`src/rtl/pipe_stage_skid_if.sv`:
```
// Valid/ready channel carrying a payload plus a control bundle between pipeline stages.
// Latency: none (wires only).
// Backpressure: the consumer drives ready; the producer holds valid/data/ctrl until ready.
interface pipe_stage_skid_if #(
    parameter int DATA_WIDTH = 32,
    parameter int CTRL_WIDTH = 16
);
    logic                  valid;
    logic                  ready;
    logic [DATA_WIDTH-1:0] data;
    logic [CTRL_WIDTH-1:0] ctrl;

    modport master (output valid, output data, output ctrl, input ready);
    modport slave  (input valid, input data, input ctrl, output ready);
endinterface

```
`src/rtl/pipe_stage_skid.sv`:
```
// Pipeline-stage register with an optional 2-entry skid buffer and a synchronous flush.
// Latency: 1 cycle from in_fire to out_valid; one entry per cycle under continuous out_ready.
// Backpressure: SKID=1 gives a registered in_ready (state != FULL); SKID=0 gives ~out_valid | out_ready.
module pipe_stage_skid #(
    parameter int                    DATA_WIDTH = 32,
    parameter int                    CTRL_WIDTH = 16,
    parameter logic [CTRL_WIDTH-1:0] CTRL_NOP   = '0,
    parameter bit                    SKID       = 1'b1
) (
    input  logic                clk,
    input  logic                rst_n,
    input  logic                flush,
    pipe_stage_skid_if.slave    in_if,
    pipe_stage_skid_if.master   out_if,
    output logic [1:0]          occupancy
);
    // Encoding equals the number of held entries, so occupancy is the state itself.
    typedef enum logic [1:0] {
        ST_EMPTY = 2'd0,
        ST_HALF  = 2'd1,
        ST_FULL  = 2'd2
    } state_t;

    state_t                r_state;
    state_t                w_next;
    logic [DATA_WIDTH-1:0] r_main_data;
    logic [CTRL_WIDTH-1:0] r_main_ctrl;
    logic [DATA_WIDTH-1:0] r_skid_data;
    logic [CTRL_WIDTH-1:0] r_skid_ctrl;

    logic w_in_ready;
    logic w_out_valid;
    logic w_in_fire;
    logic w_out_fire;
    logic w_load_main_in;
    logic w_load_main_skid;
    logic w_load_skid;

    always_ff @(posedge clk or negedge rst_n) begin
        if (!rst_n) begin
            r_state <= ST_EMPTY;
        end else begin
            r_state <= w_next;
        end
    end

    always_comb begin
        w_next = r_state;
        if (flush) begin
            w_next = ST_EMPTY;
        end else begin
            unique case (r_state)
                ST_EMPTY: if (w_in_fire) w_next = ST_HALF;
                ST_HALF: begin
                    if (w_in_fire && !w_out_fire)      w_next = SKID ? ST_FULL : ST_HALF;
                    else if (!w_in_fire && w_out_fire) w_next = ST_EMPTY;
                end
                ST_FULL:  if (w_out_fire) w_next = ST_HALF;
                default:  w_next = ST_EMPTY;
            endcase
        end
    end

    always_comb begin
        w_out_valid      = (r_state != ST_EMPTY);
        w_in_ready       = SKID ? (r_state != ST_FULL) : (!w_out_valid || out_if.ready);
        w_in_fire        = in_if.valid && w_in_ready;
        w_out_fire       = w_out_valid && out_if.ready;
        w_load_main_in   = !flush && w_in_fire &&
                           ((r_state == ST_EMPTY) || ((r_state == ST_HALF) && w_out_fire));
        w_load_skid      = !flush && w_in_fire && !w_out_fire && (r_state == ST_HALF);
        w_load_main_skid = !flush && w_out_fire && (r_state == ST_FULL);
    end

    // Payload is never cleared on flush; only the control field is masked while empty.
    always_ff @(posedge clk or negedge rst_n) begin
        if (!rst_n) begin
            r_main_data <= '0;
            r_main_ctrl <= CTRL_NOP;
            r_skid_data <= '0;
            r_skid_ctrl <= CTRL_NOP;
        end else begin
            if (w_load_main_in) begin
                r_main_data <= in_if.data;
                r_main_ctrl <= in_if.ctrl;
            end else if (w_load_main_skid) begin
                r_main_data <= r_skid_data;
                r_main_ctrl <= r_skid_ctrl;
            end
            if (w_load_skid) begin
                r_skid_data <= in_if.data;
                r_skid_ctrl <= in_if.ctrl;
            end
        end
    end

    assign in_if.ready  = w_in_ready;
    assign out_if.valid = w_out_valid;
    assign out_if.data  = r_main_data;
    assign out_if.ctrl  = w_out_valid ? r_main_ctrl : CTRL_NOP;
    assign occupancy    = r_state;
endmodule

```
`src/flat_wrapper.sv`:
```
// flat-port wrapper written by rule: the top's interface ports become plain ports
module pipe_stage_skid_flat 
#(
    parameter int                    DATA_WIDTH = 32,
    parameter int                    CTRL_WIDTH = 16,
    parameter logic [CTRL_WIDTH-1:0] CTRL_NOP   = '0,
    parameter bit                    SKID       = 1'b1
)
  (clk, rst_n, flush, occupancy, in_if_valid, in_if_data, in_if_ctrl, in_if_ready, out_if_valid, out_if_data, out_if_ctrl, out_if_ready);
  pipe_stage_skid_if #(.DATA_WIDTH(DATA_WIDTH), .CTRL_WIDTH(CTRL_WIDTH)) in_if_i ();
  pipe_stage_skid_if #(.DATA_WIDTH(DATA_WIDTH), .CTRL_WIDTH(CTRL_WIDTH)) out_if_i ();
  input  logic clk;
  input  logic rst_n;
  input  logic flush;
  output logic [1:0] occupancy;
  input wire logic [$bits(in_if_i.valid)-1:0] in_if_valid;
  input wire logic [$bits(in_if_i.data)-1:0] in_if_data;
  input wire logic [$bits(in_if_i.ctrl)-1:0] in_if_ctrl;
  output wire logic [$bits(in_if_i.ready)-1:0] in_if_ready;
  output wire logic [$bits(out_if_i.valid)-1:0] out_if_valid;
  output wire logic [$bits(out_if_i.data)-1:0] out_if_data;
  output wire logic [$bits(out_if_i.ctrl)-1:0] out_if_ctrl;
  input wire logic [$bits(out_if_i.ready)-1:0] out_if_ready;
  assign in_if_i.valid = in_if_valid;
  assign in_if_i.data = in_if_data;
  assign in_if_i.ctrl = in_if_ctrl;
  assign in_if_ready = in_if_i.ready;
  assign out_if_valid = out_if_i.valid;
  assign out_if_data = out_if_i.data;
  assign out_if_ctrl = out_if_i.ctrl;
  assign out_if_i.ready = out_if_ready;
  pipe_stage_skid #(.DATA_WIDTH(DATA_WIDTH), .CTRL_WIDTH(CTRL_WIDTH), .CTRL_NOP(CTRL_NOP), .SKID(SKID)) u_core (.clk(clk), .rst_n(rst_n), .flush(flush), .in_if(in_if_i), .out_if(out_if_i), .occupancy(occupancy));
endmodule
```
`config.mk`:
```
export PLATFORM = ihp-sg13g2
export DESIGN_NAME = pipe_stage_skid_flat
export DESIGN_NICKNAME = d
export VERILOG_FILES = /design/src/rtl/pipe_stage_skid_if.sv /design/src/rtl/pipe_stage_skid.sv /design/src/flat_wrapper.sv
export SDC_FILE = /design/constraint.sdc
export NUM_CORES = 1
export LEC_CHECK = 0
export ABC_AREA = 1
export CAP_MARGIN = 20
export CORE_MARGIN = 20
export CORE_UTILIZATION = 63
export DETAILED_ROUTE_END_ITERATION = 12
export DONT_BUFFER_PORTS = 1
export HOLD_SLACK_MARGIN = 0.15
export PLACE_DENSITY_LB_ADDON = 0.08
export RECOVER_POWER = 25
export SLEW_MARGIN = 10
export SYNTH_ARGS = -nofsm -noshare
export SYNTH_HDL_FRONTEND = slang
export SYNTH_SLANG_ARGS = --single-unit
```
`constraint.sdc`:
```
create_clock -name clk -period 1.2 [get_ports clk]
set_input_delay 0.36 -clock clk [delete_from_list [all_inputs] [get_ports clk]]
set_output_delay 0.36 -clock clk [all_outputs]
set_load 0.03 [all_outputs]
```
==> metrics.md, run 1 <==
| Metric | Value |
|---|---|
| Reg2reg path depth | `11` |
| Final setup violation count | `49` |
| Setup ws final | `-122 ps` |
| FF-to-FF setup slack | `-90 ps` |
| Share of cells above drive strength 1 | `21.6%` |
| Syn avg cell area | `14.3 um^2` |
| CP Data Arrival Time | `960 ps` |
| DP HPWL | `13.7 mm` |
| Port Buf Inserts | `0` |
| CTS root buffer | `buf_4` |
| CP startpoint kind | `register` |
| Status | `finished with violations` |
| Clock sink count | `98` |
| Iteration-0 DRC Markers | `288` |
| Synth cell types | `16` |
| Slew Viols, Final | `0` |
| Final hold vios | `0` |
| Largest family of logic cells by synthesized area | `simple AND/OR/NAND/NOR gates` |
| Compound-Gate Fraction of Synth Area | `0.0946%` |
| Critical path's slowest cell | `dfrbpq_2` |
| Total global-route track usage | `10.4%` |
| Drt total wl | `20.7 mm` |
| Die height | `163 um` |
| R2r endpoint | `u_core.out_if.data[15]` |
| Register area | `0.00480 mm^2` |
| Initial antenna violation count | `0` |
| Worst Setup End Kind | `output pin` |
| Synthesized-area fraction occupied by and/or/nand/nor cells | `41.0%` |
| CP peak stage delay | `190 ps` |
| P_leak | `253 nW` |
| Total CTS buffers | `17` |
| Nets | `856` |
| CTS H-Tree Depth | `4` |
| Routed Antenna Nets | `0` |
| TritonCTS clock tree | `done` |
| Data required, critical path | `840 ps` |
| Tmin final | `1320 ps` |
| Fin area | `0.0123 mm^2` |
| Largest net degree at the start of global routing | `97` |
| Area of the multi-input gates | `0.00414 mm^2` |
| Max-fanout violation count | `2` |
| Finished Core Util | `85.1%` |
| Yosys warns | `1` |
| Max-cap violations | `0` |
| Failing checks | `fanout limit, setup timing` |
| Grt ovf | `0` |
| Initial cell density of the core | `66.6%` |
| RePlAce Congestion | `0.521` |
| Sequential-to-total area share from yosys stat | `50.1%` |
| Vias in the first global route | `4,620` |
| TAP cells | `0` |
| Routed WL per cell | `25.4 um` |
| # rows | `31` |
| Commonest non-fill, non-tap cell in the layout | `nand2_1` |
| Place WS | `-40.6 ps` |
| RSZ-0062 raised after global routing | `true` |
| Power per cell area | `800 mW/mm^2` |
| Die area | `0.0267 mm^2` |
| Worst VDD drop | `13.5 mV` |
| Clk Latency, worst-skew pair | `340 ps` |
| Crit path to | `out_if_ctrl[12]` |
| Cell area after synthesis | `0.00959 mm^2` |
| Fin Setup TNS | `-3210 ps` |
| Io pins | `105` |
| Worst R2R Start | `u_core.occupancy[1]` |
| Fin crit share | `110%` |
| Syn nets | `726` |
| Most frequent cells in the layout | `nand2_1 (198), nor2b_1 (103), dfrbpq_1 (96)` |
| FILL cells | `490` |
| Worst-Margin Slew | `431 ps` |
| Worst Setup SP | `u_core.occupancy[1]` |
| DRC Markers | `0` |
| Slew headroom | `82.8%` |
| DR pass1 iterations | `4` |
| Area growth, synth to finish | `27.8%` |
| Hold crit path type | `in -> async` |
| Worst-path fanout max | `8` |
| Diodes inserted | `0` |
| Post-synthesis mux area share | `0%` |
| Clock Pin Slew Worst Setup and Hold Paths | `40 ps` |
| First-pass GRT wire length | `31.3 mm` |
| Syn Inst Count | `673` |
| Xor/xnor share of the synthesized area | `0%` |
| Vias | `4,746` |
| Placed inst area | `0.0101 mm^2` |
| Clock skew | `3.21 ps` |
| CP Class | `reg -> out` |
| Post-route total power | `9.80 mW` |
| Die W | `163 um` |
| Via density | `5.82` |
| Worst path cell trace | `nor2_2 -> buf_8 -> nor2b_1 -> buf_2` |
| Core Area | `0.0144 mm^2` |
| Fmax | `757 MHz` |
| Clk buf depth | `2` |
| Post-synthesis register bit count | `98` |
## worst min path at each step
stage	start	to	slack [ps]	depth (start not counted)
floorplan	u_core.r_skid_ctrl[15]	u_core.r_skid_ctrl[15]	270	2
global placement	u_core.r_skid_data[17]	u_core.r_skid_data[17]	270	2
detailed placement	u_core.r_skid_data[19]	u_core.r_skid_data[19]	280	2
CTS	rst_n	u_core.r_main_ctrl[13]	160	0
global route	rst_n	u_core.r_main_ctrl[12]	160	0
finish	rst_n	u_core.r_main_ctrl[14]	130	0
## final cells by class
type                    instances  area share [%]
repair buffers                163            20.8
inverters                      53            2.38
clock buffers                  17            3.20
multi-input cells             470            33.8
flip-flops and latches         98            39.2
clock inverters                14           0.622
## logic make-up after synthesis
logic type      after synthesis
simple gates                469
buf+inv                     105
compound gates                1
flops                        98
## critical path, delay by kind of cell, from the launching register on
family | cells | cell delay [ps]
buf+inv | 2 | 250
flops | 1 | 190
simple gates | 2 | 180
## registers in the layout, summed over array words and instances, names as in the netlist
name                count
u_core.out_if.data     32
u_core.r_skid_data     32
u_core.occupancy        2
u_core.r_main_ctrl     16
u_core.r_skid_ctrl     16
## cell usage after synthesis
library cell,instances,area share [%]
nor3_1,1,0.095
nand2_1,239,18
buf_16,1,0.47
buf_8,4,0.98
buf_1,23,1.7
o21ai_1,1,0.095
buf_4,6,0.91
nand3_1,50,4.7
nor2b_1,114,11
inv_1,53,3.0
dfrbpq_1,98,50
nand4_1,48,5.4
nor2_1,1,0.076
buf_2,18,1.7
nand2_2,11,1.2
nor2_2,5,0.57
## metal layers
metal / vias up / GRT usage (%) / wire (um)
Metal4: 0 / 0.120 / 904
Metal5: - / 0 / 0
Metal3: 147 / 15.3 / 8630
Metal1: 2460 / - / -
Metal2: 2139 / 27.6 / 11200
## power breakdown
group / internal (mW) / switching, mW
Clock: 1.04 / 0.839
Combinational: 0.903 / 0.801
Sequential: 5.61 / 0.602
## stage by stage
stage | std cells | hold slack, ps
6_report | 815 | 130
5_1_grt | 815 | 159
4_1_cts | 802 | 157
3_5_place_dp | 717 | 278
3_3_place_gp | 717 | 274
2_1_floorplan | 673 | 265
## timing repair
item / CTS / global route
setup buffers: 5 / 11
setup endpoints to repair: 22 / 105
hold buffers: 49 / 2
hold endpoints to repair: 51 / 1
gates resized for setup: 21 / 124
pin swaps: 2 / 10
Note: power is estimated with default switching activity, not from simulation.
==> inputs of run 2 (changes only) <==
Settings changed: ABC_AREA 1 to not set, CORE_UTILIZATION 63 to 61, CTS_CLUSTER_SIZE set to 6, SLEW_MARGIN 10 to 20.
==> run 2 against run 1 <==
Critical path type unchanged. Sequential cell count unchanged. Setup slack better by 11 ps. Critical endpoint is now out_if_ctrl[7]. The run still ends with fanout limit, setup timing unresolved. Largest power group unchanged. Register-to-register slack about the same.
==> metrics.md, run 2 <==
| Metric | Value |
|---|---|
| Clk pwr share | `20.7% (+1.5 points)` |
| CP Data Arrival Time | `950 ps (about the same)` |
| Largest net degree at the start of global routing | `97 (unchanged)` |
| Routed Antenna Nets | `0 (unchanged)` |
| TAP cells | `0 (unchanged)` |
| Worst Setup SP | `u_core.occupancy[0]` |
| Data required, critical path | `840 ps (about the same)` |
| Sequential-to-total area share from yosys stat | `59.3% (+9.3 points)` |
| Worst-Margin Slew | `188 ps (-244 ps)` |
| Most frequent cell after synthesis | `mux2_1` |
| Most frequent cells in the layout | `mux2_1 (144), dfrbpq_1 (96), dlygate4sd3_1 (64)` |
| Status | `finished with violations` |
| Worst-path fanout max | `7 (-1)` |
| Cell area after synthesis | `0.00809 mm^2 (-16%)` |
| Final hold vios | `0 (unchanged)` |
| Area of the multi-input gates | `0.00297 mm^2 (-28%)` |
| P_leak | `255 nW (+0.65%)` |
| Syn nets | `348 (-52%)` |
| Synth cell types | `20 (+4)` |
| Drt total wl | `14.9 mm (-28%)` |
| Sequential share of power | `65.7% (+2.3 points)` |
| Worst path cell trace | `nor2_2 -> buf_8 -> buf_16 -> nor2b_1 -> buf_2` |
| Routed WL per cell | `34.6 um (+36%)` |
| Combinational Power Share | `13.6% (-3.8 points)` |
| Die area | `0.0241 mm^2 (-9.8%)` |
| Core Area | `0.0126 mm^2 (-13%)` |
| Main synth FF type | `dfrbpq_1` |
| Final setup violation count | `62 (+27%)` |
| Top cell type's share of synthesized area | `59.3% (+9.3 points)` |
| Sw power | `1.65 mW (-26%)` |
| Clk buf depth | `2 (unchanged)` |
| Hold crit path type | `in -> async` |
| Commonest non-fill, non-tap cell in the layout | `mux2_1` |
| Die W | `155 um (-5.0%)` |
| Hold WS | `140 ps (+9.74 ps)` |
| Setup ws final | `-110 ps (+11.5 ps)` |
| Post-synthesis register bit count | `98 (unchanged)` |
| Xor/xnor share of the synthesized area | `0% (unchanged)` |
| CTS H-Tree Depth | `4 (unchanged)` |
| Initial cell density of the core | `64.3% (-2.3 points)` |
| Post-synth top area cell | `dfrbpq_1` |
| CP Class | `reg -> out` |
| Slew headroom | `92.5% (+9.7 points)` |
| # rows | `29 (-6.5%)` |
| Max-fanout violation count | `1 (-1)` |
| Io pins | `105 (unchanged)` |
| Max-cap violations | `0 (unchanged)` |
| CP startpoint kind | `register` |
| First-pass GRT wire length | `21.3 mm (-32%)` |
| Compound-Gate Fraction of Synth Area | `0.449% (+0.35 points)` |
| Port Buf Inserts | `0 (unchanged)` |
| Fmax | `763 MHz (+0.88%)` |
| Area growth, synth to finish | `27.5%` |
| Diodes inserted | `0 (unchanged)` |
| RSZ-0062 raised after global routing | `true` |
| Syn Inst Count | `295 (-56%)` |
| DRC Markers | `0 (unchanged)` |
| Int Pwr | `7.28 mW (-3.7%)` |
| CP peak stage delay | `200 ps (about the same)` |
| RePlAce Congestion | `0.535 (+2.8%)` |
| Share of cells above drive strength 1 | `19.5% (-2.1 points)` |
| Vias in the first global route | `2,988 (-35%)` |
| Main area contributors after synthesis | `dfrbpq_1 (59%), mux2_1 (32%), nor2b_1 (1.9%), buf_16 (1.7%), buf_8 (1.5%)` |
| Largest family of logic cells by synthesized area | `multiplexers` |
| Clk Latency, worst-skew pair | `330 ps (about the same)` |
| Yosys warns | `1 (unchanged)` |
| Critical path's slowest cell | `dfrbpq_2` |
| Die height | `155 um (-5.0%)` |
| Register area | `0.00480 mm^2 (unchanged)` |
| Worst Setup End Kind | `output pin` |
| Nets | `471 (-45%)` |
| Fin crit share | `109% (-0.96 points)` |
| Clock Pin Slew Worst Setup and Hold Paths | `40 ps (about the same)` |
| Tmin final | `1310 ps (-11.5 ps)` |
| Total CTS buffers | `17 (unchanged)` |
| Clock skew | `5.44 ps (+2.24 ps)` |
| DP HPWL | `9.58 mm (-30%)` |
| Finished Core Util | `82.1% (-3.1 points)` |
| DR pass1 iterations | `4 (unchanged)` |
| Placed inst area | `0.00840 mm^2 (-17%)` |
| Clock sink count | `98 (unchanged)` |
| CTS root buffer | `buf_4` |
| Worst R2R Start | `u_core.occupancy[1]` |
| TritonCTS clock tree | `done` |
| Power per cell area | `866 mW/mm^2 (+8.3%)` |
| FILL cells | `392 (-20%)` |
| Post-Layout Cell Count | `430 (-47%)` |
| Failing checks | `fanout limit, setup timing` |
| Top cells by count, synth | `mux2_1 (144), dfrbpq_1 (98), nor2b_1 (17)` |
| Post-synthesis mux area share | `32.3% (+32 points)` |
| Initial antenna violation count | `0 (unchanged)` |
| Total global-route track usage | `8.04% (-2.3 points)` |
| Vias | `2,744 (-42%)` |
| Synthesized-area fraction occupied by and/or/nand/nor cells | `3.36% (-38 points)` |
| Cell Count Post-Placement | `328 (-54%)` |
| Sw frac | `18.5% (-4.4 points)` |
| Slew Viols, Final | `0 (unchanged)` |
| Fin area | `0.0103 mm^2 (-16%)` |
| Via density | `6.38 (+9.6%)` |
| Iteration-0 DRC Markers | `129 (-55%)` |
| Worst VDD drop | `12.1 mV (-10%)` |
| Grt ovf | `0 (unchanged)` |
| Syn avg cell area | `27.4 um^2 (+92%)` |
[run 2: changes by cell type in the layout (fill, tap and decap cells not counted), sizes merged, moves of 4 or more]
cell	previous run	this run
dlygate4sd3	51	64
buf	129	75
nand3	50	0
mux2	0	144
nor2b	114	18
nand4	48	0
inv	67	16
nor2	6	2
nand2	250	1
[run 2: worst max-delay path, delay by kind of cell, from the launching register on]
kind | cells | cell delay (ps)
buffers and inverters | 3 | 300
flip-flops | 1 | 200
AND/OR/NAND/NOR | 2 | 120
[run 2: per-stage QoR]
stage          power [mW]  setup TNS [ps]  setup WS (ps)
3_3_place_gp         6.79               0           40.2
4_1_cts              8.83           -4710           -107
5_1_grt              9.22           -7140           -192
6_report             8.94           -3610           -110
2_1_floorplan        6.56           -8.13         -0.903
3_5_place_dp         6.83               0           5.83
[run 2: area by class of cell]
type,count,area share (%)
clock inverter,14,0.739
inverter,2,0.176
multi-input combinational,177,28.7
sequential,98,46.6
clock buffer,17,3.80
timing repair buffer,122,20.0
[run 2: power by group through the flow]
stage | combinational, mW | clock, mW | sequential [mW]
floorplan | 0.766 | 0 | 5.79
global placement | 0.893 | 0 | 5.90
detailed placement | 0.923 | 0 | 5.91
CTS | 1.08 | 1.88 | 5.87
global route | 1.30 | 1.99 | 5.93
finish | 1.21 | 1.85 | 5.87
[run 2: what timing repair did]
| item | in CTS | in global routing |
|---|---|---|
| pin swaps | 2 | 2 |
| setup buffers | 6 | 3 |
| hold buffers | 51 | 13 |
| resized for setup | 20 | 37 |
| endpoints found under the setup margin | 18 | 102 |
| hold endpoints to repair | 87 | 15 |
[run 2: final timing paths]
| path | endpoint | slack, ps | cells past startpoint |
|---|---|---|---|
| worst max-delay path | out_if_ctrl[7] | -110 | 5 |
| worst min-delay path | u_core.out_if.data[30] | 140 | 0 |
| worst max register to register | u_core.out_if.data[31] | -90 | 8 |
| worst min register to register | u_core.r_skid_ctrl[6] | 320 | 1 |
| max in group asynchronous | u_core.r_skid_data[28] | 620 | 1 |
| min in group clk | u_core.occupancy[0] | 210 | 3 |
[run 2: metal layers]
metal   GRT usage [%]  vias up  wire (um)
Metal1              -     1389          -
Metal2           20.8     1320       8390
Metal3           12.4       35       6260
Metal4              0        0        232
Metal5              0        -          0
[run 2: cells by family after synthesis]
logic type	Yosys count
mux	144
flops	98
simple gates	29
buf+inv	20
compound gates	4
==> inputs of run 3 (changes only) <==
Settings changed: MAX_ROUTING_LAYER set to Metal4.
==> run 3 against run 2 <==
The flow still finishes with violations (fanout limit, setup timing). Clock power hardly changed. Critical path depth is the same. Combinational power is essentially flat. Sequential power about the same. Die area is the same. Final cell count up 0.23%. Non-clock buffer count is 1 higher.
==> metrics.md, run 3 (synthesized netlist as in run 2, its figures left out) <==
| Metric | Value |
|---|---|
| Status | `finished with violations` |
| Failing checks | `fanout limit, setup timing` |
| Port Buf Inserts | `0 (unchanged)` |
| Routed Antenna Nets | `0 (unchanged)` |
| Slew headroom | `92.4% (-0.11 points)` |
| Total CTS buffers | `17 (unchanged)` |
| Grt ovf | `0 (unchanged)` |
| Worst-Margin Slew | `190 ps (+2.73 ps)` |
| Clk Latency, worst-skew pair | `340 ps (about the same)` |
| Max-cap violations | `0 (unchanged)` |
| Worst Setup End Kind | `output pin` |
| Power per cell area | `866 mW/mm^2 (about the same)` |
| Core Area | `0.0126 mm^2 (unchanged)` |
| Clock sink count | `98 (unchanged)` |
| Hold crit path type | `in -> async` |
| CP peak stage delay | `190 ps (about the same)` |
| Tmin final | `1310 ps (-3.13 ps)` |
| Die area | `0.0241 mm^2 (unchanged)` |
| Initial cell density of the core | `64.3% (unchanged)` |
| Io pins | `105 (unchanged)` |
| Most frequent cells in the layout | `mux2_1 (144), dfrbpq_1 (96), dlygate4sd3_1 (64)` |
| Reg2reg path depth | `8 (unchanged)` |
| Total global-route track usage | `11.2% (+3.2 points)` |
| Fmax | `765 MHz (+0.24%)` |
| Share of cells above drive strength 1 | `19.5% (-0.045 points)` |
| Data required, critical path | `840 ps (about the same)` |
| Diodes inserted | `0 (unchanged)` |
| Clk buf depth | `2 (unchanged)` |
| Via density | `6.35 (-0.41%)` |
| First-pass GRT wire length | `21.4 mm (+0.41%)` |
| TritonCTS clock tree | `done` |
| CP startpoint kind | `register` |
| CP Class | `reg -> out` |
| CP Data Arrival Time | `950 ps (about the same)` |
| Initial antenna violation count | `0 (unchanged)` |
| Hold WS | `138 ps (-1.67 ps)` |
| Final setup violation count | `62 (unchanged)` |
| Placed inst area | `0.00840 mm^2 (unchanged)` |
| Slew Viols, Final | `0 (unchanged)` |
| # rows | `29 (unchanged)` |
| Max-fanout violation count | `1 (unchanged)` |
| Vias | `2,739 (-0.18%)` |
| DP HPWL | `9.58 mm (unchanged)` |
| Clock skew | `4.95 ps (-0.490 ps)` |
| Place WS | `5.83 ps (unchanged)` |
| Nets | `472 (+0.21%)` |
| FF-to-FF setup slack | `-90 ps (about the same)` |
| Worst-path fanout max | `7 (unchanged)` |
| Fin crit share | `109% (-0.26 points)` |
| Area growth, synth to finish | `27.6% (about the same)` |
| Worst path cell trace | `nor2_2 -> buf_8 -> buf_16 -> nor2b_1 -> buf_2` |
| Setup ws final | `-107 ps (+3.13 ps)` |
| Critical path's slowest cell | `dfrbpq_2` |
| Fin area | `0.0103 mm^2 (about the same)` |
| DRC Markers | `0 (unchanged)` |
| Routed WL per cell | `34.6 um (about the same)` |
| Worst R2R Start | `u_core.occupancy[1]` |
| Die height | `155 um (unchanged)` |
| Drt total wl | `14.9 mm (+0.23%)` |
| Clock Pin Slew Worst Setup and Hold Paths | `40 ps (about the same)` |
| R2r endpoint | `u_core.out_if.data[31]` |
| CTS root buffer | `buf_4` |
| Die W | `155 um (unchanged)` |
| Final hold vios | `0 (unchanged)` |
| Worst VDD drop | `12.1 mV (-0.21%)` |
| RSZ-0062 raised after global routing | `true` |
| Vias in the first global route | `3,007 (+0.64%)` |
| Iteration-0 DRC Markers | `154 (+19%)` |
| DR pass1 iterations | `4 (unchanged)` |
| P_leak | `255 nW (+0.13%)` |
| Largest net degree at the start of global routing | `97 (unchanged)` |
| Commonest non-fill, non-tap cell in the layout | `mux2_1` |
| TAP cells | `0 (unchanged)` |
| CTS H-Tree Depth | `4 (unchanged)` |
| RePlAce Congestion | `0.665 (+24%)` |
[run 3: layout make-up]
class	count	area, um^2
inverter	2	18.1
multi-input combinational	177	2970
sequential	98	4800
fill	389	2260
timing repair buffer	123	2060
clock inverter	14	76.2
clock buffer	17	392
[run 3: stage by stage]
stage               instances  util, %  TNS [ps]  total power [mW]
floorplan                 295        -     -8.13              6.56
global placement          328     66.8         0              6.79
detailed placement        328     66.8         0              6.83
CTS                       415     78.2     -4710              8.83
global route              431     82.1     -6770              9.22
finish                    431     82.1     -3870              8.94
[run 3: metal layers]
layer | part of all wire [%] | global-route usage, % | wire length [um]
Metal3 | 42 | 12.6 | 6250
Metal5 | 0 | - | 0
Metal4 | 1.0 | 0 | 150
Metal2 | 57 | 20.7 | 8510
[run 3: power breakdown]
group | switching, mW | internal (mW)
Combinational | 0.358 | 0.857
Clock | 0.815 | 1.04
Sequential | 0.484 | 5.38
Total | 1.66 | 7.28
[run 3: worst max-delay path: cells and delay by family (launching register included)]
family                 cells  cell delay, ps
flip-flops                 1             190
buffers and inverters      3             300
AND/OR/NAND/NOR            2             110
[run 3: worst max path at each step]
stage / startpoint / endpoint / slack, ps
5_1_grt: u_core.occupancy[0] / out_if_ctrl[7] / -190
6_report: u_core.occupancy[0] / out_if_ctrl[7] / -110
3_3_place_gp: out_if_ready / u_core.r_skid_data[30] / 40
3_5_place_dp: out_if_ready / u_core.r_skid_data[12] / 6
4_1_cts: u_core.occupancy[1] / out_if_ctrl[4] / -110
2_1_floorplan: u_core.occupancy[0] / out_if_ctrl[10] / -0.9
[run 3: timing repair]
| item | 4_1_cts | 5_1_grt |
|---|---|---|
| gates resized for setup | 20 | 36 |
| setup buffers | 6 | 4 |
| hold endpoints to repair | 87 | 15 |
| setup endpoints to repair | 18 | 102 |
| pin swaps | 2 | 2 |
| hold buffers | 51 | 13 |
